--- src/rtl/wash_sequencer.sv ---
// Washing-machine program sequencer: walks a per-mode ROM of timed phases on the
// 1 s tick, drives valve/motor enables and publishes remaining-time counters.
module wash_sequencer #(
    parameter int FILL_T  = 3,
    parameter int WASH_T  = 9,
    parameter int DRAIN_T = 3,
    parameter int RINSE_T = 9,
    parameter int SPIN_T  = 3,
    parameter int ALARM_T = 10
) (
    input  logic       clk,
    input  logic       rst,
    input  logic       tick,
    input  logic       mode_next,
    input  logic       start_pause,
    output logic [2:0] mode,
    output logic [2:0] phase,
    output logic [5:0] total_left,
    output logic [4:0] phase_left,
    output logic       inlet,
    output logic       outlet,
    output logic       motor_wash,
    output logic       motor_rinse,
    output logic       motor_spin,
    output logic       running,
    output logic       alarm
);

    typedef enum logic [1:0] {S_IDLE, S_RUN, S_PAUSE, S_DONE} state_t;

    localparam logic [2:0] PH_NONE  = 3'd0;
    localparam logic [2:0] PH_FILL  = 3'd1;
    localparam logic [2:0] PH_WASH  = 3'd2;
    localparam logic [2:0] PH_DRAIN = 3'd3;
    localparam logic [2:0] PH_RINSE = 3'd4;
    localparam logic [2:0] PH_SPIN  = 3'd5;

    localparam int AW = $clog2(ALARM_T + 1);

    // Step list per mode, 8 slots each, indexed by {mode, step}; 0 is the end marker.
    // NOTE: this is a constant table, not a register file, so it needs no reset.
    localparam logic [2:0] STEP_ROM [64] = '{
        3'd1, 3'd2, 3'd3, 3'd1, 3'd4, 3'd3, 3'd5, 3'd0,  // 0 standard: W R S
        3'd1, 3'd2, 3'd0, 3'd0, 3'd0, 3'd0, 3'd0, 3'd0,  // 1 wash: W
        3'd1, 3'd2, 3'd3, 3'd1, 3'd4, 3'd0, 3'd0, 3'd0,  // 2 wash+rinse: W R
        3'd3, 3'd1, 3'd4, 3'd0, 3'd0, 3'd0, 3'd0, 3'd0,  // 3 rinse: R
        3'd3, 3'd1, 3'd4, 3'd3, 3'd5, 3'd0, 3'd0, 3'd0,  // 4 rinse+spin: R S
        3'd3, 3'd5, 3'd0, 3'd0, 3'd0, 3'd0, 3'd0, 3'd0,  // 5 spin: S
        3'd0, 3'd0, 3'd0, 3'd0, 3'd0, 3'd0, 3'd0, 3'd0,
        3'd0, 3'd0, 3'd0, 3'd0, 3'd0, 3'd0, 3'd0, 3'd0
    };

    function automatic logic [2:0] rom_phase(input logic [2:0] m, input logic [2:0] s);
        return STEP_ROM[{m, s}];
    endfunction

    function automatic logic [4:0] phase_len(input logic [2:0] p);
        case (p)
            PH_FILL:  return 5'(FILL_T);
            PH_WASH:  return 5'(WASH_T);
            PH_DRAIN: return 5'(DRAIN_T);
            PH_RINSE: return 5'(RINSE_T);
            PH_SPIN:  return 5'(SPIN_T);
            default:  return 5'd0;
        endcase
    endfunction

    function automatic logic [5:0] mode_total(input logic [2:0] m);
        logic [5:0] sum;
        sum = 6'd0;
        for (int s = 0; s < 8; s++) begin
            sum = sum + {1'b0, phase_len(rom_phase(m, 3'(s)))};
        end
        return sum;
    endfunction

    state_t         state_q, state_d;
    logic [2:0]     mode_d, step_q, step_d, phase_d, next_ph;
    logic [5:0]     total_d;
    logic [4:0]     plen_d;
    logic [AW-1:0]  acnt_q, acnt_d;
    logic           reload;

    // NOTE: sequential state uses non-blocking assignments so every register
    // samples the pre-edge value of the others.
    always_ff @(posedge clk or posedge rst) begin
        if (rst) begin
            state_q    <= S_IDLE;
            mode       <= 3'd0;
            step_q     <= 3'd0;
            phase      <= rom_phase(3'd0, 3'd0);
            phase_left <= phase_len(rom_phase(3'd0, 3'd0));
            total_left <= mode_total(3'd0);
            acnt_q     <= '0;
        end else begin
            state_q    <= state_d;
            mode       <= mode_d;
            step_q     <= step_d;
            phase      <= phase_d;
            phase_left <= plen_d;
            total_left <= total_d;
            acnt_q     <= acnt_d;
        end
    end

    // NOTE: every variable gets its hold value first so no path infers a latch.
    always_comb begin
        state_d = state_q;
        mode_d  = mode;
        step_d  = step_q;
        phase_d = phase;
        plen_d  = phase_left;
        total_d = total_left;
        acnt_d  = acnt_q;
        reload  = 1'b0;
        next_ph = rom_phase(mode, step_q + 3'd1);

        case (state_q)
            S_IDLE: begin
                if (mode_next) begin
                    mode_d = (mode == 3'd5) ? 3'd0 : mode + 3'd1;
                    reload = 1'b1;
                end
                if (start_pause) state_d = S_RUN;
            end
            S_RUN: begin
                // A simultaneous tick is dropped so the pause freezes the pre-tick counts.
                if (start_pause) begin
                    state_d = S_PAUSE;
                end else if (tick) begin
                    total_d = total_left - 6'd1;
                    if (phase_left == 5'd1) begin
                        step_d = step_q + 3'd1;
                        if (next_ph == PH_NONE) begin
                            state_d = S_DONE;
                            phase_d = PH_NONE;
                            plen_d  = 5'd0;
                            total_d = 6'd0;
                            acnt_d  = '0;
                        end else begin
                            phase_d = next_ph;
                            plen_d  = phase_len(next_ph);
                        end
                    end else begin
                        plen_d = phase_left - 5'd1;
                    end
                end
            end
            S_PAUSE: begin
                if (start_pause) state_d = S_RUN;
            end
            S_DONE: begin
                if (start_pause) begin
                    state_d = S_IDLE;
                    reload  = 1'b1;
                end else if (tick) begin
                    if (acnt_q == AW'(ALARM_T - 1)) begin
                        state_d = S_IDLE;
                        reload  = 1'b1;
                    end else begin
                        acnt_d = acnt_q + 1'b1;
                    end
                end
            end
            default: state_d = S_IDLE;
        endcase

        if (reload) begin
            step_d  = 3'd0;
            phase_d = rom_phase(mode_d, 3'd0);
            plen_d  = phase_len(phase_d);
            total_d = mode_total(mode_d);
        end
    end

    assign running     = (state_q == S_RUN);
    assign alarm       = (state_q == S_DONE);
    assign inlet       = running && (phase == PH_FILL);
    assign motor_wash  = running && (phase == PH_WASH);
    assign motor_rinse = running && (phase == PH_RINSE);
    assign outlet      = running && (phase == PH_DRAIN || phase == PH_SPIN);
    assign motor_spin  = running && (phase == PH_SPIN);

endmodule

--- config.mk ---
export PLATFORM = asap7
export DESIGN_NAME = wash_sequencer
export DESIGN_NICKNAME = d
export VERILOG_FILES = /design/src/rtl/wash_sequencer.sv
export SDC_FILE = /design/constraint.sdc
export NUM_CORES = 1
export LEC_CHECK = 0
export ABC_CLOCK_PERIOD_IN_PS = 450
export BUFFER_PORTS_ARGS = -buffer_cell BUFx2_ASAP7_75t_R
export CAP_MARGIN = 20
export CORE_MARGIN = 1
export CORE_UTILIZATION = 40
export CORNER = WC
export DETAILED_ROUTE_END_ITERATION = 8
export HOLD_SLACK_MARGIN = 2.0
export PLACE_DENSITY_LB_ADDON = 0.25
export SETUP_SLACK_MARGIN = 15.0
export SLEW_MARGIN = 10
export SYNTH_ARGS = -nofsm -noshare
export SYNTH_HDL_FRONTEND = slang
export SYNTH_SLANG_ARGS = --single-unit
export TNS_END_PERCENT = 1
--- constraint.sdc ---
# times in ps, capacitances in fF
create_clock -name clk -period 450 [get_ports clk]
set_input_delay 67.5 -clock clk [delete_from_list [all_inputs] [get_ports clk]]
set_output_delay 67.5 -clock clk [all_outputs]
set_load 2 [all_outputs]
==> results.md, run 1 <==
- Post-Layout Inst Area: 38.81 um2
- # placed instances: 382
- Ys Warns: 1
- Leak Pwr: 427.2 nW
- Yosys reg bits: 26
- Syn_area_per_cell: 0.1283 um2
- CP Data Arrival Time: 492 ps
- Count of cell types in the netlist: 45
- Layout cell share with drive strength beyond 1: 41.03%
- Post-synthesis compound-gate area fraction: 25.12%
- GP Congestion: 0.5593
- Status: completed
- Drt wl/cell: 1.805 um
- Row count: 33
- H-Tree Depth: 1
- Cell chain of the critical path: BUFx2 > OR2x2 > OR3x1 > AND4x2 > NAND2x1 > AO32x1 > AO21x1
- Tightest Pin Transition: 193.0 ps
- Latest clock arrival within the worst-skew pair: 76 ps
- HPWL Detailed: 538.4 um
- Power density over the cells: 9040 nW/um2
- Core ar.: 80.35 um2
- CP max stage cell: DFFASRHQNx1
- Reg2Reg Setup Slack: 11 ps
- Syn Inst Count: 256
- Cell Count, Final, Fillers Out: 395
- # hold bufs at CTS: 0
- Post-route ant nets: 0
- IO Port Bufs: 28
- Period utilization: 97.63%
- Die width: 11.06 um
- Largest fanout on the critical path: 4
- Fmax: 2.276 GHz
- Largest net degree at the start of global routing: 27
- Ports: 29
- Startpoint types: flop
- Via density: 6.866
- FFs w/ async S/R, synth: 100.0%
- CP Capture Type: flop
- Routed wire length: 713 um
- Die Area: 122.4 um2
- First-pass GRT wire length: 1.154 mm
- Buffers & Inverters on Critical Path: 1
- Placed cell area: 37.54 um2
- Final hold violations: 0
- Post-synthesis sequential area ratio: 30.00%
- Critical Path Source: mode[1]$_DFF_PP0_
- Setup TNS Final: 0 ps
- FF-to-FF Start: mode[1]$_DFF_PP0_
- Crit path depth: 7
- Fin nets: 335
- Unrepaired setup endpoints after global routing: yes
- Grt total ovfl: 0
- Area of the mapped netlist: 32.85 um2
- R2R cell count: 7
- Pre-CTS setup slack: 0.4730 ps
- Setup Viol. Count Final: 0
- Clock skew: 7.323 ps
- Height of the die: 11.06 um
- Delay-heaviest family, CP: simple AND/OR/NAND/NOR gates
- Most common cell after layout, fill and taps aside: BUFx2
- Hold slack: 21.05 ps
- Clk sinks: 26
- XOR/XNOR Fraction of Synth Area: 1.953%
- Max stage delay on crit path: 138 ps
- DR iter-0 viols: 99
- Adder-Cell Fraction of Synth Area: 0%
- Synth-to-Final Area Change: 18.15%
- Number of max-cap violations: 0
- CTS tree: built
- Final Max Tran Viols: 0
- Clk slew on worst S/H paths: 71 ps
- Final WS setup: 10.66 ps
- Minimum clock period: 439.3 ps
- Worst Hold Class: in2reg
- Worst vdd ir: 2138 uV
- Main synth FF type: DFFASRHQNx1
- Diode count: 0
- Total global-route track usage: 7.097%
- Relative slew slack: 39.70%
- CTS root buf: BUFx2
- R2R Path End: phase[0]$_DFFE_PP1P_
- # DRC: 0
- CP Capture Point: phase[0]$_DFFE_PP1P_
- Via count: 2712
- Commonest cells after routing, fill and taps aside: BUFx2, INVx1, DFFASRHQNx1, TIEHIx1, AO21x1
- Fillers: 438
- Kind of critical path: reg2reg
- Post-synthesis simple-gate area fraction: 30.89%
- Vias in the first global route: 2412
- Longest Clk Path Bufs: 2
- Initial Util: 40.88%
- Required @ worst endpoint: 503 ps
- Pre-Repair DR Iteration Count: 3
- Largest family of logic cells by synthesized area: simple AND/OR/NAND/NOR gates
- TritonCTS Buffers: 3
==> where the power goes <==
group | switching (W) | internal (W)
clock | 0.0000165 | 0.0000113
combinational | 0.000114 | 0.000115
sequential | 0.0000208 | 0.0000732
==> how the worst min path moves through the flow <==
stage / startpoint / depth (start not counted) / endpoint / slack (ps)
final: start_pause / 2 / state_q[0]$_DFFE_PP0P_ / 21
after global routing: start_pause / 2 / state_q[0]$_DFFE_PP0P_ / 16
after CTS: start_pause / 2 / state_q[0]$_DFFE_PP0P_ / 20
after detailed placement: phase[1]$_DFFE_PP0P_ / 1 / phase[1]$_DFFE_PP0P_ / 108
after global placement: phase[1]$_DFFE_PP0P_ / 1 / phase[1]$_DFFE_PP0P_ / 108
after floorplan: start_pause / 1 / state_q[0]$_DFFE_PP0P_ / 77
==> synthesized netlist by cell type (5+ instances only) <==
cell / count / area, um2
AND2x2: 20 / 1.750
AND3x1: 17 / 1.487
AND4x1: 7 / 0.7144
AO21x1: 23 / 2.012
AO221x1: 5 / 0.7290
AO32x1: 10 / 1.166
BUFx6f: 8 / 1.166
DFFASRHQNx1: 26 / 9.856
INVx1: 27 / 1.181
NAND2x1: 13 / 1.137
NOR2x1: 9 / 0.7873
OA21x2: 12 / 1.225
OR3x1: 10 / 0.8748
OR4x1: 6 / 0.6124
==> state kept, by name, indices dropped and copies added (netlist names) <==
name,count
total_left,6
phase_left,5
acnt_q,4
mode,3
phase,3
step_q,3
state_q,2
==> stage by stage <==
step | utilization [%] | total power [W]
after floorplan | - | 0.0002852
after global placement | 46.72 | 0.0003197
after detailed placement | 46.72 | 0.0003198
after CTS | 47.80 | 0.0003498
after global routing | 48.30 | 0.0003660
final | 48.30 | 0.0003508
==> per-layer routing <==
layer	GRT usage [%]	vias up	wire [um]
M1	-	1047	-
M2	17.72	1508	294
M3	14.13	136	353
M4	0.8870	21	45
M5	1.741	0	19
M6	0	0	0
M7	0	-	0
==> what timing repair did <==
item,in CTS,in global routing
resized for setup,1,5
pin swaps,1,1
endpoints found under the setup margin,13,15
setup buffers,5,4
==> layout make-up <==
class / count / area (um2) / share of cell area, %
inverters: 31 / 1.473 / 3.794
repair buffers: 63 / 4.899 / 12.62
clock buffers: 4 / 0.3937 / 1.014
multi-input cells: 179 / 19.13 / 49.29
well taps: 66 / 1.925 / 4.959
tie cells: 26 / 1.137 / 2.930
flip-flops and latches: 26 / 9.856 / 25.39
==> cells by family after synthesis <==
| group | count (synthesis) |
|---|---|
| flops | 26 |
| other cells | 1 |
| compound gates | 71 |
| buf+inv | 50 |
| simple gates | 104 |
| xor+xnor | 4 |
No activity file was read; power rests on OpenSTA's default activity.
==> run 2, diff against run 1 <==
==> constraint.sdc (replaced) <==
# times in ps, capacitances in fF
create_clock -name clk -period 450 [get_ports clk]
set_input_delay 90 -clock clk [delete_from_list [all_inputs] [get_ports clk]]
set_output_delay 90 -clock clk [all_outputs]
set_load 2 [all_outputs]
==> results.md, run 2 (same netlist as run 1, synthesis figures left out) <==
- Switching power: 0.0001537 W
- Top flop regs: total_left: 6 flops, phase_left: 5 flops, acnt_q: 4 flops
- Reg power frac: 26.2%
- Max stage delay on crit path: 113 ps
- Synth-to-Final Area Change: 19.71%
- Required @ worst endpoint: 505 ps
- HPWL Detailed: 549 um
- Post-Layout Inst Area: 39.32 um2
- Placed cell area: 37.46 um2
- Row count: 33
- Clock skew: 9.417 ps
- FF-to-FF Start: state_q[0]$_DFFE_PP0P_
- Height of the die: 11.06 um
- Latest clock arrival within the worst-skew pair: 77 ps
- Vias in the first global route: 2488
- Startpoint types: flop
- Kind of critical path: reg2reg
- # hold bufs at CTS: 0
- CP max stage cell: DFFASRHQNx1
- Relative slew slack: 41.16%
- Pre-Repair DR Iteration Count: 3
- Worst Hold Class: in2async
- CTS root buf: BUFx2
- Setup Viol. Count Final: 0
- Die Area: 122.4 um2
- Fmax: 2.299 GHz
- CP Data Arrival Time: 490 ps
- Ports: 29
- Power density over the cells: 9114 nW/um2
- Via density: 6.796
- Core ar.: 80.35 um2
- M3 Routed Length: 363 um
- R2R Path End: total_left[2]$_DFFE_PP0P_
- H-Tree Depth: 1
- M4 wire length: 41 um
- TritonCTS Buffers: 3
- Total power: 0.0003584 W
- Minimum clock period: 434.9 ps
- Final Max Tran Viols: 0
- IO Port Bufs: 28
- Via count: 2705
- Longest Clk Path Bufs: 2
- CP Capture Type: flop
- Largest net degree at the start of global routing: 27
- First-pass GRT wire length: 1.169 mm
- Fillers: 445
- Diode count: 0
- Number of flip-flops in the largest register: 6
- Initial Util: 40.88%
- Drt wl/cell: 1.804 um
- CTS tree: built
- Post-layout util: 48.94%
- M2 Wirelength: 296 um
- Grt total ovfl: 0
- Post-route ant nets: 0
- Clk slew on worst S/H paths: 73 ps
- GP Congestion: 0.5765
- Number of max-cap violations: 0
- R2R cell count: 8
- Leak Pwr: 438.1 nW
- Status: completed
- Setup TNS Final: 0 ps
- Reg with most FFs: total_left
- Clk sinks: 26
- Internal power: 0.0002042 W
- Cell chain of the critical path: BUFx3 > NAND3x1 > NAND2x1 > OAI22x1 > BUFx3 > AND5x1 > OA21x2 > OR2x2
- DR top layer: M5
- Most common cell on crit path: BUFx3
- DR iter-0 viols: 115
- Hold slack: 47.02 ps
- Period utilization: 96.64%
- Sw Share: 42.89%
- Unrepaired setup endpoints after global routing: yes
- Most common cell after layout, fill and taps aside: BUFx2
- Routed wire length: 718 um
- Final hold violations: 0
- Commonest cells after routing, fill and taps aside: BUFx2, DFFASRHQNx1, TIEHIx1
- Reg2Reg Setup Slack: 15 ps
- Tightest Pin Transition: 188.3 ps
- Total global-route track usage: 7.099%
- Die width: 11.06 um
- Fin nets: 338
- Comb pwr share: 66.0%
- Layout cell share with drive strength beyond 1: 42.47%
- Worst vdd ir: 2210 uV
- Clock share of power: 7.8%
- # DRC: 0
- Largest fanout on the critical path: 6
-- run 2: changes by cell type in the layout (fill, tap and decap cells not counted) --
| cell | before | now |
|---|---|---|
| AND3x4 | 0 | 1 |
| AND3x1 | 16 | 15 |
| INVx1 | 26 | 24 |
| BUFx6f | 3 | 5 |
| BUFx2 | 57 | 58 |
| INVx2 | 4 | 6 |
-- run 2: worst max-delay path by stage --
stage                                start                        end  depth (start not counted)
global placement         mode[0]$_DFF_PP0_  phase_left[3]$_DFFE_PP0P_                          6
global route        state_q[0]$_DFFE_PP0P_  total_left[2]$_DFFE_PP0P_                          8
floorplan                mode[1]$_DFF_PP0_  total_left[4]$_DFFE_PP0P_                          8
finish              state_q[0]$_DFFE_PP0P_  total_left[2]$_DFFE_PP0P_                          8
CTS                 state_q[0]$_DFFE_PP0P_  total_left[0]$_DFFE_PP1P_                          8
detailed placement   step_q[2]$_DFFE_PP0P_  total_left[4]$_DFFE_PP0P_                          6
-- run 2: worst max-delay path: cells and delay by family (launching register included) --
family                 cells  cell delay [ps]
AOI/OAI and AO/OA          2               76
buffers and inverters      2               89
DFF                        1              113
and+or+nand+nor            4              136
-- run 2: final cells by class --
class,count,area [um2],area share (%)
clock buffers,4,0.3937,1.001
inverters,31,1.502,3.819
multi-input cells,179,19.25,48.94
flip-flops and latches,26,9.856,25.06
well taps,66,1.925,4.894
tie cells,26,1.137,2.892
repair buffers,66,5.263,13.39
-- run 2: per-stage QoR --
step / instances / worst slack [ps]
after floorplan: 281 / 36.18
after global placement: 380 / 5.104
after detailed placement: 380 / 3.183
after CTS: 389 / 7.097
after global routing: 398 / 3.277
final: 398 / 15.11
-- run 2: per-layer routing --
layer,vias to the layer above,global-route usage [%]
M1,1053,-
M2,1500,17.57
M3,129,14.43
M4,23,0.9527
M5,0,1.468
M6,0,0
M7,-,0
-- run 2: timing repair --
| item | in CTS | in global routing |
|---|---|---|
| endpoints found under the setup margin | 17 | 14 |
| pin swaps | 0 | 3 |
| resized for setup | 1 | 11 |
| gates cloned | 0 | 0 |
| setup buffers | 5 | 9 |
-- run 2: power groups by stage --
| stage | registers, W | logic [W] | clock network, W |
|---|---|---|---|
| 6_report | 0.0000938 | 0.000237 | 0.0000279 |
| 5_1_grt | 0.0000957 | 0.000248 | 0.0000302 |
| 4_1_cts | 0.0000939 | 0.000229 | 0.0000282 |
| 3_5_place_dp | 0.0000970 | 0.000223 | 0 |
| 3_3_place_gp | 0.0000969 | 0.000223 | 0 |
| 2_1_floorplan | 0.0000913 | 0.000194 | 0 |
==> run 3, diff against run 2 <==
--- a/config.mk
+++ b/config.mk
@@ -11,9 +11,9 @@
 export CORE_MARGIN = 1
 export CORE_UTILIZATION = 40
 export CORNER = WC
+export CTS_CLUSTER_DIAMETER = 15
 export DETAILED_ROUTE_END_ITERATION = 8
 export HOLD_SLACK_MARGIN = 2.0
-export PLACE_DENSITY_LB_ADDON = 0.25
 export SETUP_SLACK_MARGIN = 15.0
 export SLEW_MARGIN = 10
 export SYNTH_ARGS = -nofsm -noshare
==> results.md, run 3 (same netlist as run 1, synthesis figures left out) <==
- Cell chain of the critical path: INVx1 > BUFx3 > AND2x4 > AND4x1 > BUFx3
- Delay-heaviest family, CP: flip-flops
- Final WS setup: 5.037 ps
- Height of the die: 11.06 um
- CTS root buf: BUFx2
- Reg with most FFs: total_left
- Latest clock arrival within the worst-skew pair: 77 ps
- Fin nets: 340
- Die Area: 122.4 um2
- Minimum clock period: 445.0 ps
- Vias in the first global route: 2426
- Top flop regs: total_left: 6 flops, phase_left: 5 flops, acnt_q: 4 flops
- Ports: 29
- Final Max Tran Viols: 0
- Die width: 11.06 um
- Hold slack: 42.20 ps
- Clk sinks: 26
- Status: completed
- GP Congestion: 0.5806
- CP max stage cell: DFFASRHQNx1
- Via density: 6.788
- M2 Wirelength: 312 um
- Largest fanout on the critical path: 4
- Largest net degree at the start of global routing: 27
- Most common cell on crit path: BUFx3
- M3 Routed Length: 369 um
- # placed instances: 386
- Tightest Pin Transition: 196.0 ps
- Number of max-cap violations: 0
- Startpoint types: flop
- Clk slew on worst S/H paths: 73 ps
- Clock skew: 8.613 ps
- Pre-CTS setup slack: 14.57 ps
- Setup TNS Final: 0 ps
- Power density over the cells: 8936 nW/um2
- Synth-to-Final Area Change: 22.41%
- Row count: 33
- Buffers & Inverters on Critical Path: 3
- Post-Layout Inst Area: 40.21 um2
- Unrepaired setup endpoints after global routing: yes
- Commonest cells after routing, fill and taps aside: BUFx2, DFFASRHQNx1, TIEHIx1
- Via count: 2715
- Diode count: 0
- Kind of critical path: reg2out
- Critical Path Source: state_q[0]$_DFFE_PP0P_
- Worst vdd ir: 2123 uV
- DR iter-0 viols: 116
- Post-route ant nets: 0
- Placed cell area: 37.89 um2
- Max stage delay on crit path: 111 ps
- Fmax: 2.247 GHz
- Number of flip-flops in the largest register: 6
- Longest Clk Path Bufs: 2
- Final hold violations: 0
- Routed wire length: 734 um
- Leak Pwr: 471.9 nW
- Layout cell share with drive strength beyond 1: 43.11%
- CP Capture Type: output port
- FF-to-FF Start: step_q[2]$_DFFE_PP0P_
- CTS tree: built
- CP Data Arrival Time: 355 ps
- Cell Count, Final, Fillers Out: 400
- Total global-route track usage: 7.271%
- First-pass GRT wire length: 1.180 mm
- Pre-Repair DR Iteration Count: 4
- Required @ worst endpoint: 360 ps
- HPWL Detailed: 551.4 um
- Period utilization: 98.88%
- Drt wl/cell: 1.835 um
- IO Port Bufs: 28
- Core ar.: 80.35 um2
- Setup Viol. Count Final: 0
- Most common cell after layout, fill and taps aside: BUFx2
- # hold bufs at CTS: 0
- Worst Hold Class: in2async
- # DRC: 0
- Relative slew slack: 38.74%
- Fillers: 452
- Initial Util: 40.88%
- Grt total ovfl: 0
- M4 wire length: 32 um
- H-Tree Depth: 1
- TritonCTS Buffers: 3
## run 3: per-layer routing
| metal | part of all wire [%] | global-route usage, % |
|---|---|---|
| M5 | 2.7 | 1.741 |
| M6 | 0 | 0 |
| M4 | 4.4 | 0.7227 |
| M2 | 43 | 18.05 |
| M3 | 50 | 14.74 |
| M7 | 0 | 0 |
## run 3: path summary, 6_finish.rpt
kind,end,slack (ps),cells past startpoint
max in group asynchronous,phase[0]$_DFFE_PP1P_,303,2
hold reg to reg,phase[1]$_DFFE_PP0P_,107,1
hold / removal,acnt_q[1]$_DFFE_PP0P_,42,2
setup / recovery,motor_wash,5,5
min in group clk,state_q[0]$_DFFE_PP0P_,70,3
setup reg to reg,phase_left[3]$_DFFE_PP0P_,10,7
## run 3: where the power goes
| group | switching (W) | internal [W] |
|---|---|---|
| sequential | 0.0000205 | 0.0000732 |
| combinational | 0.000118 | 0.000124 |
| clock | 0.0000170 | 0.00000627 |
| total | 0.000155 | 0.000204 |
## run 3: repair_timing
item                                    CTS  global route
hold endpoints to repair                  0             0
pin swaps                                 6            11
endpoints found under the setup margin   13            16
resized for setup                        17            20
setup buffers                             7             3
## run 3: layout make-up
| type | instances | area (um2) | area share (%) |
|---|---|---|---|
| multi-input cells | 179 | 19.45 | 48.37 |
| flip-flops and latches | 26 | 9.856 | 24.51 |
| repair buffers | 68 | 6.065 | 15.08 |
| well taps | 66 | 1.925 | 4.786 |
| inverters | 31 | 1.487 | 3.698 |
| tie cells | 26 | 1.137 | 2.828 |
| clock buffers | 3 | 0.2187 | 0.5439 |
| clock inverters | 1 | 0.07290 | 0.1813 |
## run 3: through the flow
stage	util (%)	total power, W
6_report	50.05	0.0003593
5_1_grt	50.05	0.0003751
4_1_cts	48.96	0.0003529
3_5_place_dp	47.16	0.0003230
3_3_place_gp	47.16	0.0003224
2_1_floorplan	-	0.0002852
